This design was run with a modified .lib file in place of the original IHP SG13G2 PDK's. Gate delays, capacitances and power were changed (see the excerpt below), so these are not the results of the original IHP SG13G2. The PDK's .lef, .gds and wire RC files are unchanged.

--- src/rtl/moore_detector1101.sv ---
// Moore FSM detecting the serial pattern 1101 on x, with overlap.
// z is decoded from the state alone; start=0 or an illegal code returns to a.
module moore_detector1101 (
    input  logic x,
    input  logic start,
    input  logic reset,
    input  logic clock,
    output logic z
);

    typedef enum logic [2:0] {
        a = 3'd0,
        b = 3'd1,
        c = 3'd2,
        d = 3'd3,
        e = 3'd4
    } state_t;

    state_t current;
    state_t next_state;

    always_ff @(posedge clock or negedge reset) begin
        if (!reset) begin
            current <= a;
        end else begin
            current <= next_state;
        end
    end

    // start has priority over x; codes 5..7 fall through to the default.
    always_comb begin
        next_state = a;
        if (start) begin
            case (current)
                a:       next_state = x ? b : a;
                b:       next_state = x ? c : a;
                c:       next_state = x ? c : d;
                d:       next_state = x ? e : a;
                e:       next_state = x ? c : a;
                default: next_state = a;
            endcase
        end
    end

    assign z = (current == e);

endmodule

--- config.mk ---
export PLATFORM = ihp-sg13g2
export DESIGN_NAME = moore_detector1101
export DESIGN_NICKNAME = d
export VERILOG_FILES = /design/src/rtl/moore_detector1101.sv
export SDC_FILE = /design/constraint.sdc
export NUM_CORES = 1
export LEC_CHECK = 0
export BUFFER_PORTS_ARGS = -buffer_cell sg13g2_buf_4
export CORE_AREA = 20 20 83 86
export DETAILED_ROUTE_END_ITERATION = 8
export DIE_AREA = 0 0 103 106
export LIB_FILES = /design/modified/sg13g2_stdcell_typ_1p20V_25C.lib
export PLACE_DENSITY = 0.3
export SYNTH_ARGS = -nofsm -noshare
export SYNTH_HDL_FRONTEND = slang
export SYNTH_SLANG_ARGS = --single-unit
--- constraint.sdc ---
create_clock -name clock -period 0.9 [get_ports clock]
set_clock_uncertainty 0.2 [all_clocks]
set_input_delay 0 -clock clock [delete_from_list [all_inputs] [get_ports clock]]
set_output_delay 0 -clock clock [all_outputs]
set_load 0.01 [all_outputs]
--- ihp-sg13g2_excerpts/config.mk ---
# From ihp-sg13g2/config.mk (excerpt)
# A value set with ?= is a default, which the design's own settings replace.
export DONT_USE_CELLS += \
sg13g2_lgcp_1 \
sg13g2_sighold \
sg13g2_slgcp_1 \
sg13g2_dfrbp_2
export IO_PLACER_V ?= Metal2
export IO_PLACER_H ?= Metal3
export MIN_ROUTING_LAYER    ?= Metal2
export MAX_ROUTING_LAYER    ?= Metal5
--- ihp-sg13g2_excerpts/tech.lef ---
# From ihp-sg13g2/lef/sg13g2_tech.lef (excerpt)
LAYER Metal2
  TYPE ROUTING ;
  DIRECTION VERTICAL ;
  PITCH 0.48 ;
  WIDTH 0.20 ;
END Metal2
LAYER Metal3
  TYPE ROUTING ;
  DIRECTION HORIZONTAL ;
  PITCH 0.42 ;
  WIDTH 0.20 ;
END Metal3
LAYER Metal4
  TYPE ROUTING ;
  DIRECTION VERTICAL ;
  PITCH 0.48 ;
  WIDTH 0.20 ;
END Metal4
LAYER Metal5
  TYPE ROUTING ;
  DIRECTION HORIZONTAL ;
  PITCH 0.42 ;
  WIDTH 0.20 ;
END Metal5
# From ihp-sg13g2/lef/sg13g2_stdcell.lef (excerpt)
SITE CoreSite
  CLASS CORE ;
  SIZE 0.48 BY 3.78 ;
END CoreSite
--- ihp-sg13g2_excerpts/setRC.tcl ---
# From ihp-sg13g2/setRC.tcl (excerpt)
# Resistance in kohm and capacitance in pF, per um of wire. Final timing uses extracted values instead.
set_layer_rc -layer Metal2 -resistance 2.53519E-03 -capacitance 1.69121E-04
set_layer_rc -layer Metal3 -resistance 1.54329E-03 -capacitance 1.82832E-04
set_layer_rc -layer Metal4 -resistance 6.31424E-04 -capacitance 1.66454E-04
set_layer_rc -layer Metal5 -resistance 6.84051E-04 -capacitance 8.57431E-05
set_wire_rc -signal -resistance 2.07259E-03 -capacitance 1.73072E-04
set_wire_rc -clock -resistance 2.48603E-03 -capacitance 1.44812E-04
--- ihp-sg13g2_excerpts/modified/cells.lib ---
/* Modified .lib (not the original IHP SG13G2 values) */
/* Excerpt of the modified library that the flow read. It holds, for a selection of cell families,
   the type with the most instances after synthesis (run 1). Some cells of the worst setup path
   after synthesis (run 1) are included. Some of that path's arcs have their delay table, with only
   the index points near the path's slews and loads. Where several tables fit an arc's edges, the
   slowest sets its delay; tables that set no delay on this path are left out. Further tables are
   examples, with their first few index points only. Everything else is left out. */
/* /design/modified/sg13g2_stdcell_typ_1p20V_25C.lib (modified) */
library (sg13g2_stdcell_typ_1p20V_25C) {
  delay_model : table_lookup;
  capacitive_load_unit (1,pf);
  leakage_power_unit : "1pW";
  time_unit : "1ns";
  voltage_unit : "1V";
  nom_voltage : 1.2;
  power_lut_template (POWER_7x7ds1) {
    variable_1 : input_transition_time;
    variable_2 : total_output_net_capacitance;
  }
  lu_table_template (TIMING_DELAY_7x7ds1) {
    variable_1 : input_net_transition;
    variable_2 : total_output_net_capacitance;
  }
  power_lut_template (passive_POWER_7x1ds1) {
    variable_1 : input_transition_time;
  }
  cell (sg13g2_a21o_1) {
    area : 12.7008;
    pin (X) {
      direction : "output";
      function : "((A1*A2)+B1)";
      max_capacitance : 0.3;
      timing () {
        related_pin : "A2";
        timing_sense : positive_unate;
        timing_type : combinational;
        when : "!B1";
        cell_fall (TIMING_DELAY_7x7ds1) {
          index_1 ("0.0186, 0.0966");
          index_2 ("0.001, 0.0234");
          values ( \
            "0.0955253, 0.156781", \
            "0.125214, 0.187095" \
          );
        }
      }
    }
    pin (A1) {
      direction : "input";
      capacitance : 0.00304369;
      rise_capacitance : 0.00303518;
      fall_capacitance : 0.00305221;
    }
    pin (A2) {
      direction : "input";
      capacitance : 0.00314422;
      rise_capacitance : 0.00319356;
      fall_capacitance : 0.00309487;
    }
    pin (B1) {
      direction : "input";
      capacitance : 0.00294743;
      rise_capacitance : 0.00301948;
      fall_capacitance : 0.00287539;
    }
  }
  cell (sg13g2_a21oi_2) {
    area : 14.5152;
    cell_leakage_power : 233.525;
    pin (Y) {
      direction : "output";
      function : "!((A1*A2)+B1)";
      max_capacitance : 0.6;
      timing () {
        related_pin : "A2";
        timing_sense : negative_unate;
        timing_type : combinational;
        cell_rise (TIMING_DELAY_7x7ds1) {
          index_1 ("0.0186, 0.0966, 0.174");
          index_2 ("0.001, 0.0468");
          values ( \
            "0.0484456, 0.176437", \
            "0.0746212, 0.207913", \
            "0.0898083, 0.234356" \
          );
        }
      }
    }
    pin (A1) {
      direction : "input";
      capacitance : 0.0065106;
      rise_capacitance : 0.00644908;
      fall_capacitance : 0.00657212;
    }
    pin (A2) {
      direction : "input";
      capacitance : 0.00680991;
      rise_capacitance : 0.00691192;
      fall_capacitance : 0.0067079;
    }
    pin (B1) {
      direction : "input";
      capacitance : 0.00631692;
      rise_capacitance : 0.00647545;
      fall_capacitance : 0.00615839;
    }
  }
  cell (sg13g2_dfrbpq_1) {
    area : 48.9888;
    cell_leakage_power : 592.199;
    pin (Q) {
      direction : "output";
      function : "IQ";
      max_capacitance : 0.3;
      timing () {
        related_pin : "CLK";
        timing_sense : non_unate;
        timing_type : rising_edge;
        cell_fall (TIMING_DELAY_7x7ds1) {
          index_1 ("0.0186, 0.0966");
          index_2 ("0.001, 0.0234, 0.039");
          values ( \
            "0.101828, 0.138018, 0.160862", \
            "0.12665, 0.162923, 0.185858" \
          );
        }
      }
    }
    pin (CLK) {
      direction : "input";
      capacitance : 0.0034344;
      rise_capacitance : 0.00368199;
      fall_capacitance : 0.00314555;
      internal_power () {
        rise_power (passive_POWER_7x1ds1) {
          index_1 ("0.0186, 0.0966");
          values ( \
            "0.00872697, 0.0084218" \
          );
        }
      }
    }
    pin (D) {
      direction : "input";
      capacitance : 0.00176033;
      rise_capacitance : 0.00174782;
      fall_capacitance : 0.00177285;
    }
    pin (RESET_B) {
      direction : "input";
      capacitance : 0.00630746;
      rise_capacitance : 0.00631977;
      fall_capacitance : 0.00629719;
    }
    ff (IQ,IQN) {
      clear : "RESET_B'";
      clocked_on : "CLK";
      next_state : "D";
    }
  }
  cell (sg13g2_inv_1) {
    area : 5.4432;
    cell_leakage_power : 62.3732;
    pin (Y) {
      direction : "output";
      function : "!(A)";
      max_capacitance : 0.3;
      timing () {
        related_pin : "A";
        timing_sense : negative_unate;
        timing_type : combinational;
        cell_rise (TIMING_DELAY_7x7ds1) {
          index_1 ("0.0186, 0.0966, 0.174");
          index_2 ("0.001, 0.0234, 0.039");
          values ( \
            "0.0183026, 0.0755582, 0.114042", \
            "0.0354517, 0.113367, 0.153384", \
            "0.0440188, 0.143317, 0.188001" \
          );
        }
      }
      internal_power () {
        related_pin : "A";
        rise_power (POWER_7x7ds1) {
          index_1 ("0.0186, 0.0966, 0.174");
          index_2 ("0.001, 0.0234, 0.039");
          values ( \
            "0.000911022, 0.00117152, 0.00116794", \
            "0.000910752, 0.00102651, 0.00107251", \
            "0.00102084, 0.00099309, 0.00102088" \
          );
        }
      }
    }
    pin (A) {
      direction : "input";
      capacitance : 0.0041578;
      rise_capacitance : 0.00423284;
      fall_capacitance : 0.00408278;
    }
  }
  cell (sg13g2_nand3b_1) {
    area : 12.7008;
    cell_leakage_power : 173.536;
    pin (Y) {
      direction : "output";
      function : "!(!A_N*B*C)";
      max_capacitance : 0.3;
      timing () {
        related_pin : "A_N";
        timing_sense : positive_unate;
        timing_type : combinational;
        cell_fall (TIMING_DELAY_7x7ds1) {
          index_1 ("0.0186, 0.0966, 0.174");
          index_2 ("0.001, 0.0234, 0.039");
          values ( \
            "0.0502577, 0.141278, 0.202869", \
            "0.0710879, 0.16212, 0.223889", \
            "0.0839071, 0.174988, 0.236881" \
          );
        }
      }
    }
    pin (A_N) {
      direction : "input";
      capacitance : 0.00264485;
      rise_capacitance : 0.0026805;
      fall_capacitance : 0.00260918;
    }
    pin (B) {
      direction : "input";
      capacitance : 0.00353798;
      rise_capacitance : 0.00366376;
      fall_capacitance : 0.00341218;
    }
    pin (C) {
      direction : "input";
      capacitance : 0.00355791;
      rise_capacitance : 0.00370227;
      fall_capacitance : 0.00341355;
    }
  }
  cell (sg13g2_nor3_1) {
    area : 9.072;
    cell_leakage_power : 185.414;
    pin (Y) {
      direction : "output";
      function : "!(A+B+C)";
      max_capacitance : 0.3;
      timing () {
        related_pin : "A";
        timing_sense : negative_unate;
        timing_type : combinational;
        cell_rise (TIMING_DELAY_7x7ds1) {
          index_1 ("0.0186, 0.0966, 0.174");
          index_2 ("0.001, 0.0234");
          values ( \
            "0.0452923, 0.162605", \
            "0.0603806, 0.178761", \
            "0.0695439, 0.191563" \
          );
        }
      }
      internal_power () {
        related_pin : "C";
        rise_power (POWER_7x7ds1) {
          index_1 ("0.0186, 0.0966");
          index_2 ("0.001, 0.0234");
          values ( \
            "0.00223671, 0.00248275", \
            "0.00213506, 0.00232121" \
          );
        }
      }
    }
    pin (A) {
      direction : "input";
      capacitance : 0.00364329;
      rise_capacitance : 0.00359386;
      fall_capacitance : 0.0036927;
    }
    pin (B) {
      direction : "input";
      capacitance : 0.00365693;
      rise_capacitance : 0.00364531;
      fall_capacitance : 0.00366857;
    }
    pin (C) {
      direction : "input";
      capacitance : 0.0035075;
      rise_capacitance : 0.00360118;
      fall_capacitance : 0.00341382;
    }
  }
  cell (sg13g2_xnor2_1) {
    area : 14.5152;
    cell_leakage_power : 403.168;
    pin (Y) {
      direction : "output";
      function : "!(A^B)";
      max_capacitance : 0.3;
      timing () {
        related_pin : "A";
        timing_sense : non_unate;
        timing_type : combinational;
        cell_rise (TIMING_DELAY_7x7ds1) {
          index_1 ("0.0186, 0.0966, 0.174");
          index_2 ("0.001, 0.0234, 0.039");
          values ( \
            "0.0310058, 0.106257, 0.157518", \
            "0.0467045, 0.124592, 0.176061", \
            "0.0564569, 0.140429, 0.192343" \
          );
        }
      }
    }
    pin (A) {
      direction : "input";
      capacitance : 0.00640884;
      rise_capacitance : 0.00644668;
      fall_capacitance : 0.006371;
    }
    pin (B) {
      direction : "input";
      capacitance : 0.00580067;
      rise_capacitance : 0.00582496;
      fall_capacitance : 0.00577639;
    }
  }
}
# results with the modified .lib
# Use of the excerpt's cells after synthesis (run 1)
# synth_cells_by_type
cell_type	count	area_um2
dfrbpq_1	3	147.0
inv_1	3	16.3
nor3_1	2	18.1
a21oi_2	1	14.5
xnor2_1	1	14.5
a21o_1	1	12.7
nand3b_1	1	12.7
other types (4)	4	39.9
all cells	16	275.8

# Cell delays on the worst setup path before layout (run 1)
# Ideal clock, no wire load.
# synth_launch
path_kind	reg2reg
launch_clock_arrival_ns	0.0000
# synth_path_arcs
cell_type	pins	edge_in_out	input_slew_ns	load_cap_pF	cell_delay_ns	out_arrival_ns
dfrbpq_1	CLK -> Q	rise -> fall	0.0000	0.0236	0.1324	0.1324
nand3b_1	A_N -> Y	fall -> fall	0.0524	0.0031	0.0678	0.2002
a21o_1	A2 -> X	fall -> fall	0.0375	0.0067	0.1184	0.3186
a21oi_2	A2 -> Y	fall -> rise	0.0365	0.0018	0.0566	0.3752
# synth_capture
t_arrival_ns	0.3752
required_ns	0.6204
path_slack_ns	0.2453

# results with the modified .lib
==> impl_results.md, run 1 <==
* Outcome: complete, no violations
* Final core utilization at 0.119
* Largest net degree at the start of global routing at 7
* Final setup viols at 0
* H-tree depth at 1
* Max-fanout violation count at 0
* Post-synth top cells: dfrbpq_1, inv_1, nor3_1
* Worst min path class: reg -> reg
* DRC viols at 0
* GP Congestion at 0.487
* Vias/cell at 5.31
* Dpl ws at 0.217 ns
* Final Worst Setup Slack at 0.0373 ns
* Synth warnings at 1
* Synth area leaders: dfrbpq_1, nor3_1, inv_1
* Top-area cell type share of the netlist area at 0.533
* Ant diodes at 0
* Top_reg_cell synth: dfrbpq_1
* First-pass GRT wire length at 1110 um
* Hold Path Depth at 1
* Max-slew violations at 0
* Comb power frac at 0.084
* Clock root buffer: buf_2
* Wire per inst at 22.3 um
* Syn_area_per_cell at 17.2 um2
* Metal3 routed WL at 378 um
* Post-route ant nets at 0
* Synth cell types at 11
* CP Data Arrival Time at 0.72 ns
* Largest Register: current
* R2R cell count at 2
* Hold Violations, Final at 0
* Metal2 Routed Length at 269 um
* Fmax at 1.16 GHz
* Min cycle time layout at 0.863 ns
* Routed WL at 648 um
* Drt pass-1 iters at 2
* TAP cells at 0
* Synthesized Nets at 20
* Post-synthesis sequential area ratio at 0.533
* DR WL Metal4 at 0 um
* Registers with the most flip-flops: current (3)
* Lkg Pwr at 417 nW
* Num rows at 16
* Chip width at 103 um
* Mapped Cells at 16
* GRT Total Usage at 0.0115
* Final period util at 0.959
* Initial detailed-routing violation count at 9
* Worst rel slew slack at 0.965
* Num ports at 5
* Layout area overhead at 63.2%
* Initial antenna violation count at 0
* Chip height at 106 um
* CP endpoint kind: register
* Crit start category: register
* FILL cells at 288
* Final net count at 34
* PD cells at 628 nW/um2
* Vias in the first global route at 180
* CTS max path bufs at 2
* CP required at 0.76 ns
* Buffers on Ports at 4
* Reg clk slew, reported paths at 0.03 ns
* CP max FO at 5
* Clock share of power at 0.366
* Final TNS setup at 0 ns
* Clk sinks at 3
* Switching Power at 69.6 uW
* Die area at 10900 um2
* Critical path class: reg -> reg
* Max FFs per register at 3
* RSZ-0062 raised after global routing: false
* Vias at 154
* Mapped Area at 276 um2
* Max cap viols at 0
* Postcts setup bufs at 0
* Yosys reg bits at 3
* Yosys top cell by area: dfrbpq_1
* Share of post-route cells with drive strength above 1 at 0.310
* Sw Ratio at 0.246
* CTS tree: built
* Cts bufs inserted at 3
* Later-pin clock latency in the skew report at 0.14 ns
* GR Overflow Total at 0
* Core Region at 3770 um2
* Seq pwr share at 0.550
* Initial Util at 0.0731
* Int Power at 212 uW
* Slew at the pin with the worst max-slew slack at 0.0873 ns
* Peak supply drop at 1.90 mV
## worst max-delay path: stages, from the launching register on
cell	delay, ns
dfrbpq_1	0.14
dlygate4sd3_1	0.39
nor3_1	0.06
## kinds of logic after synthesis
logic type,count (synthesis),synth area share
compound gates,2,0.0987
xor+xnor,1,0.0526
buf+inv,3,0.0592
flops,3,0.533
simple gates,7,0.257
## repair_timing
item                                    4_1_cts  5_1_grt
gates resized for setup                       0        1
hold buffers                                  5        0
endpoints found under the hold margin         6        0
endpoints found under the setup margin        0        1
## cells in the final DEF (no fill, tap or decap)
cell / netlist / final
buf_4: 0 / 4
a21oi_2: 1 / 1
nand3_1: 1 / 1
a21o_1: 1 / 1
nand2b_1: 1 / 1
nor3_1: 2 / 2
dlygate4sd2_1: 0 / 1
dlygate4sd3_1: 0 / 4
nand3b_1: 1 / 1
dfrbpq_1: 3 / 3
nor4_1: 1 / 1
inv_1: 3 / 3
buf_2: 0 / 4
nand4_1: 1 / 1
xnor2_1: 1 / 1
## final timing paths
kind / endpoint / from / slack, ns
max: current[2] / current[2] / 0.04
min reg2reg: current[0] / current[0] / 0.001
max reg2reg: current[2] / current[2] / 0.04
min in group asynchronous: current[1] / reset / 0.18
max in group asynchronous: current[2] / reset / 0.30
min: current[0] / current[0] / 0.001
## power by group through the flow
stage / clock network, mW / registers [mW] / logic (mW)
after global placement: 0 / 0.156 / 0.0168
after CTS: 0.107 / 0.155 / 0.0238
after detailed placement: 0 / 0.157 / 0.0177
after floorplan: 0 / 0.155 / 0.00848
after global routing: 0.117 / 0.156 / 0.0269
final: 0.103 / 0.155 / 0.0237
## final cells by class
type | count | area [um2] | area share
timing repair buffer | 9 | 138 | 0.306
multi-input combinational | 10 | 112 | 0.250
sequential | 3 | 147 | 0.327
clock buffer | 4 | 36.3 | 0.0806
inverter | 3 | 16.3 | 0.0363
## per-stage QoR
step | power, mW | hold WS (ns) | std cells | instance area [um2]
after global routing | 0.300 | 0.0162 | 29 | 450
after detailed placement | 0.174 | -0.0629 | 20 | 334
after global placement | 0.173 | -0.0656 | 20 | 334
final | 0.282 | 0.00131 | 29 | 450
after CTS | 0.286 | 0.00206 | 29 | 452
after floorplan | 0.164 | -0.141 | 16 | 276
## layer usage
metal / GRT usage / vias up / share of wire
Metal4: 0 / 0 / 0
Metal1: - / 83 / -
Metal5: 0 / - / 0
Metal3: 0.0224 / 0 / 0.58
Metal2: 0.0234 / 71 / 0.42
Note: power is estimated with default switching activity, not from simulation.
==> run 2, diff against run 1 <==
--- a/config.mk
+++ b/config.mk
@@ -5,12 +5,14 @@
 export SDC_FILE = /design/constraint.sdc
 export NUM_CORES = 1
 export LEC_CHECK = 0
+export ABC_AREA = 1
 export BUFFER_PORTS_ARGS = -buffer_cell sg13g2_buf_4
 export CORE_AREA = 20 20 83 86
 export DETAILED_ROUTE_END_ITERATION = 8
 export DIE_AREA = 0 0 103 106
 export LIB_FILES = /design/modified/sg13g2_stdcell_typ_1p20V_25C.lib
 export PLACE_DENSITY = 0.3
+export RECOVER_POWER = 25
 export SYNTH_ARGS = -nofsm -noshare
 export SYNTH_HDL_FRONTEND = slang
 export SYNTH_SLANG_ARGS = --single-unit
# results with the modified .lib
==> run 2 against run 1 <==
  * Combinational power up 8%
  * Sequential cell count stayed put
  * Design area shrank 4.0%
  * Clock-buffer cell count unchanged
  * Cell count is the same
  * Highest routed layer unchanged
  * Total power down 1.0%
  * Die area is the same
  * Non-clock buffer count fell by 2
  * Register-to-register slack gained 0.24 ns
  * Global-route usage down 0.30 points
  * Worst setup slack gained 0.14 ns
==> impl_results.md, run 2 <==
* Outcome: complete, no violations
* Final TNS setup at 0 ns
* Final net count at 34
* Max-fanout violation count at 0
* Synth cell types at 10
* Synthesized Nets at 22
* Cts bufs inserted at 3
* TAP cells at 0
* Mapped Area at 296 um2
* Metal2 Routed Length at 200 um
* Clock root buffer: buf_2
* Num rows at 16
* Vias at 149
* Largest Register: current
* CP max stage cell: dfrbpq_1
* Drt pass-1 iters at 1
* Worst min path class: reg -> reg
* Multi-input gate area at 127 um2
* Final period util at 0.805
* Layout area overhead at 46.0%
* Stages on worst setup path at 3
* Hold Path Depth at 1
* Vias in the first global route at 147
* RSZ-0062 raised after global routing: false
* Max cap viols at 0
* Chip height at 106 um
* GP Congestion at 0.487
* Top-area cell type share of the netlist area at 0.497
* Routed WL at 567 um
* Ant diodes at 0
* CP endpoint kind: output port
* Worst path top cell family by delay: flip-flops
* Max-slew violations at 0
* Yosys top cell by area: dfrbpq_1
* Max FFs per register at 3
* Later-pin clock latency in the skew report at 0.14 ns
* Core Region at 3770 um2
* Slew at the pin with the worst max-slew slack at 0.119 ns
* Initial antenna violation count at 0
* CTS max path bufs at 2
* Post-synthesis sequential area ratio at 0.497
* Share of post-route cells with drive strength above 1 at 0.379
* Wire per inst at 19.6 um
* Buf/Inv on CP at 2
* Final Worst Setup Slack at 0.176 ns
* GRT Total Usage at 0.00848
* H-tree depth at 1
* Synth area leaders: dfrbpq_1, nor3_2, nor2_1
* Hold Violations, Final at 0
* Die area at 10900 um2
* Post-route ant nets at 0
* DR WL Metal4 at 0 um
* Mapped Cells at 18
* Synth warnings at 1
* Registers with the most flip-flops: current (3)
* Critical path class: reg -> out
* Postcts setup bufs at 0
* Max stage delay on crit path at 0.17 ns
* Most frequent cells in the layout: nor2_1, buf_2, dfrbpq_1, dlygate4sd3_1, buf_4
* Worst rel slew slack at 0.952
* Reg clk slew, reported paths at 0.03 ns
* CP max FO at 5
* CTS tree: built
* Top-count cell post-synth: nor2_1
* Syn_area_per_cell at 16.4 um2
* Yosys reg bits at 3
* Top_reg_cell synth: dfrbpq_1
* Post-DP HPWL at 446 um
* Num ports at 5
* First-pass GRT wire length at 763 um
* Fmax at 1.38 GHz
* Initial Util at 0.0784
* Chip width at 103 um
* Critical-path cell list: inv_4, and3_1, buf_4
* Post_cts resized at 0
* Initial detailed-routing violation count at 0
* Buffers on Ports at 4
* Post-synth top cells: nor2_1, dfrbpq_1, inv_4, nor3_2, o21ai_1
* Reg area at 147 um2
* CP required at 0.70 ns
* Metal3 routed WL at 366 um
* Hold WS at 0.0157 ns
* GR Overflow Total at 0
* Min cycle time layout at 0.724 ns
* Vias/cell at 5.14
* FILL cells at 292
* Lkg Pwr at 418 nW
* Dpl ws at 0.293 ns
* PD cells at 647 nW/um2
* Peak supply drop at 1.68 mV
* Final setup viols at 0
* Largest net degree at the start of global routing at 6
* Hold-fix buffers, CTS at 3
* Clk sinks at 3
* CP Data Arrival Time at 0.52 ns
* R2R cell count at 4
* Crit start category: register
* DRC viols at 0
[run 2: final timing paths]
| check | slack, ns | startpoint | end |
|---|---|---|---|
| max | 0.18 | current[0] | z |
| min reg2reg | 0.02 | current[2] | current[2] |
| max in group asynchronous | 0.29 | reset | current[2] |
| max reg2reg | 0.28 | current[0] | current[1] |
| min in group asynchronous | 0.20 | reset | current[0] |
| min | 0.02 | current[2] | current[2] |
[run 2: through the flow]
step | std cells | util | instance area (um2) | power (mW)
2_1_floorplan | 18 | - | 296 | 0.167
3_3_place_gp | 22 | 0.0938 | 354 | 0.178
3_5_place_dp | 22 | 0.0938 | 354 | 0.177
4_1_cts | 29 | 0.116 | 439 | 0.284
5_1_grt | 29 | 0.114 | 432 | 0.297
6_report | 29 | 0.114 | 432 | 0.280
[run 2: cells by family (layout without fill, tap and decap cells)]
group	Yosys count	count (layout)	synth area share
AO/OA/AOI/OAI	2	2	0.0613
buffers and inverters	2	13	0.0736
flip-flops	3	3	0.497
AND/OR/NAND/NOR	11	11	0.368
[run 2: final cells by class]
type                       instances  area share
sequential                         3       0.340
clock buffer                       4      0.0840
inverter                           2      0.0504
timing repair buffer               7       0.231
multi-input combinational         13       0.294
[run 2: where the power goes]
part / internal [mW] / switching (mW)
Clock: 0.0508 / 0.0479
Sequential: 0.148 / 0.00731
Combinational: 0.0119 / 0.0136
[run 2: worst reg2reg max path, stage delays in order, from the launching register on]
cell      delay, ns
dfrbpq_1       0.19
nor3_2         0.05
nor2_1         0.03
nand2_1        0.04
nor2_1         0.04
[run 2: layer usage]
| layer | global-route usage | up-vias | share of wire |
|---|---|---|---|
| Metal1 | - | 84 | - |
| Metal2 | 0.00874 | 65 | 0.35 |
| Metal3 | 0.0227 | 0 | 0.65 |
| Metal4 | 0 | 0 | 0 |
| Metal5 | 0 | - | 0 |
==> run 3, diff against run 2 <==
==> constraint.sdc (replaced) <==
create_clock -name clock -period 0.8 [get_ports clock]
set_clock_uncertainty 0.2 [all_clocks]
set_input_delay 0 -clock clock [delete_from_list [all_inputs] [get_ports clock]]
set_output_delay 0 -clock clock [all_outputs]
set_load 0.01 [all_outputs]
# results with the modified .lib
==> run 3 against run 2 <==
  * Highest routed layer unchanged
  * Non-clock buffer count unchanged
  * Sequential cell count unchanged
  * Utilization stayed put
  * Critical endpoint unchanged
==> impl_results.md, run 3 (synthesis gave the netlist of run 2 again) <==
* Later-pin clock latency in the skew report at 0.14 ns
* DR WL Metal4 at 0 um
* Post-route ant nets at 0
* Num ports at 5
* DRC viols at 0
* Die area at 10900 um2
* Initial antenna violation count at 0
* Worst min path class: reg -> reg
* Fmax at 1.39 GHz
* Final TNS setup at 0 ns
* Max cap viols at 0
* GR Overflow Total at 0
* Postcts setup bufs at 0
* Chip width at 103 um
* Vias at 150
* Registers with the most flip-flops: current (3)
* Hold-fix buffers, CTS at 3
* Initial detailed-routing violation count at 9
* H-tree depth at 1
* Routed WL at 548 um
* Buffers on Ports at 4
* Final setup viols at 0
* GP Congestion at 0.480
* FILL cells at 288
* Drt pass-1 iters at 2
* Layout area overhead at 46.0%
* Post_cts resized at 0
* Metal3 routed WL at 366 um
* CP max FO at 5
* # placed instances at 22
* Wire per inst at 18.9 um
* Clk sinks at 3
* CP endpoint kind: output port
* Max-fanout violation count at 0
* Chip height at 106 um
* Vias in the first global route at 178
* Crit start category: register
* Cts bufs inserted at 3
* Metal2 Routed Length at 182 um
* Hold Violations, Final at 0
* CTS max path bufs at 2
* Critical path class: reg -> out
* CTS tree: built
* Largest Register: current
* Ant diodes at 0
* First-pass GRT wire length at 907 um
* Lkg Pwr at 420 nW
* PD cells at 725 nW/um2
* CP required at 0.60 ns
* Post-Layout Cell Count at 29
* Final period util at 0.902
* Total Power at 313 uW
* Num rows at 16
* Reg clk slew, reported paths at 0.03 ns
* Max FFs per register at 3
* Final Instance Area at 432 um2
* GRT Total Usage at 0.00944
* Vias/cell at 5.17
* RSZ-0062 raised after global routing: false
* CP Data Arrival Time at 0.52 ns
* Clock root buffer: buf_2
* TAP cells at 0
* Share of post-route cells with drive strength above 1 at 0.379
* Outcome: complete, no violations
* Min cycle time layout at 0.721 ns
* Largest net degree at the start of global routing at 6
* Initial Util at 0.0784
* DP Area at 354 um2
* Final net count at 34
* Worst rel slew slack at 0.953
* Peak supply drop at 1.84 mV
* Max-slew violations at 0
* Core Region at 3770 um2
* Most frequent cells in the layout: nor2_1, buf_2, dfrbpq_1, dlygate4sd3_1, buf_4
* Slew at the pin with the worst max-slew slack at 0.117 ns
* Top Metal Used: Metal3
* Final core utilization at 0.114
run 3: cell counts in the layout (fill, tap and decap cells not counted):
No cell type changed its count.
run 3: worst paths after layout:
path	startpoint	endpoint	slack [ns]	depth (start not counted)
max	current[0]	z	0.08	3
min	current[2]	current[2]	0.01	1
max reg2reg	current[0]	current[1]	0.19	4
min reg2reg	current[2]	current[2]	0.01	1
max in group asynchronous	reset	current[2]	0.18	2
min in group asynchronous	reset	current[0]	0.20	2
run 3: cell type report:
type,instances,area (um2),area share
clock buffer,4,36.3,0.0840
sequential,3,147,0.340
timing repair buffer,7,99.8,0.231
multi-input combinational,13,127,0.294
inverter,2,21.8,0.0504
run 3: critical path, cell delays in order, from the launching register on:
cell	delay, ns
dfrbpq_1	0.17
inv_4	0.03
and3_1	0.10
buf_4	0.09
run 3: metal layers:
layer / vias up / global-route usage
Metal4: 0 / 0
Metal3: 0 / 0.0234
Metal5: - / 0
Metal2: 66 / 0.0124
Metal1: 84 / -
run 3: power by group:
part | internal, mW | switching, mW
Combinational | 0.0134 | 0.0147
Sequential | 0.166 | 0.00812
Clock | 0.0572 | 0.0532
Total | 0.237 | 0.0760
run 3: through the flow:
stage	setup slack (ns)	hold WS [ns]
final	0.0785	0.0127
after global routing	0.0313	0.0282
after CTS	0.0675	0.0163
after detailed placement	0.197	-0.0728
after global placement	0.187	-0.0649
after floorplan	0.226	-0.142
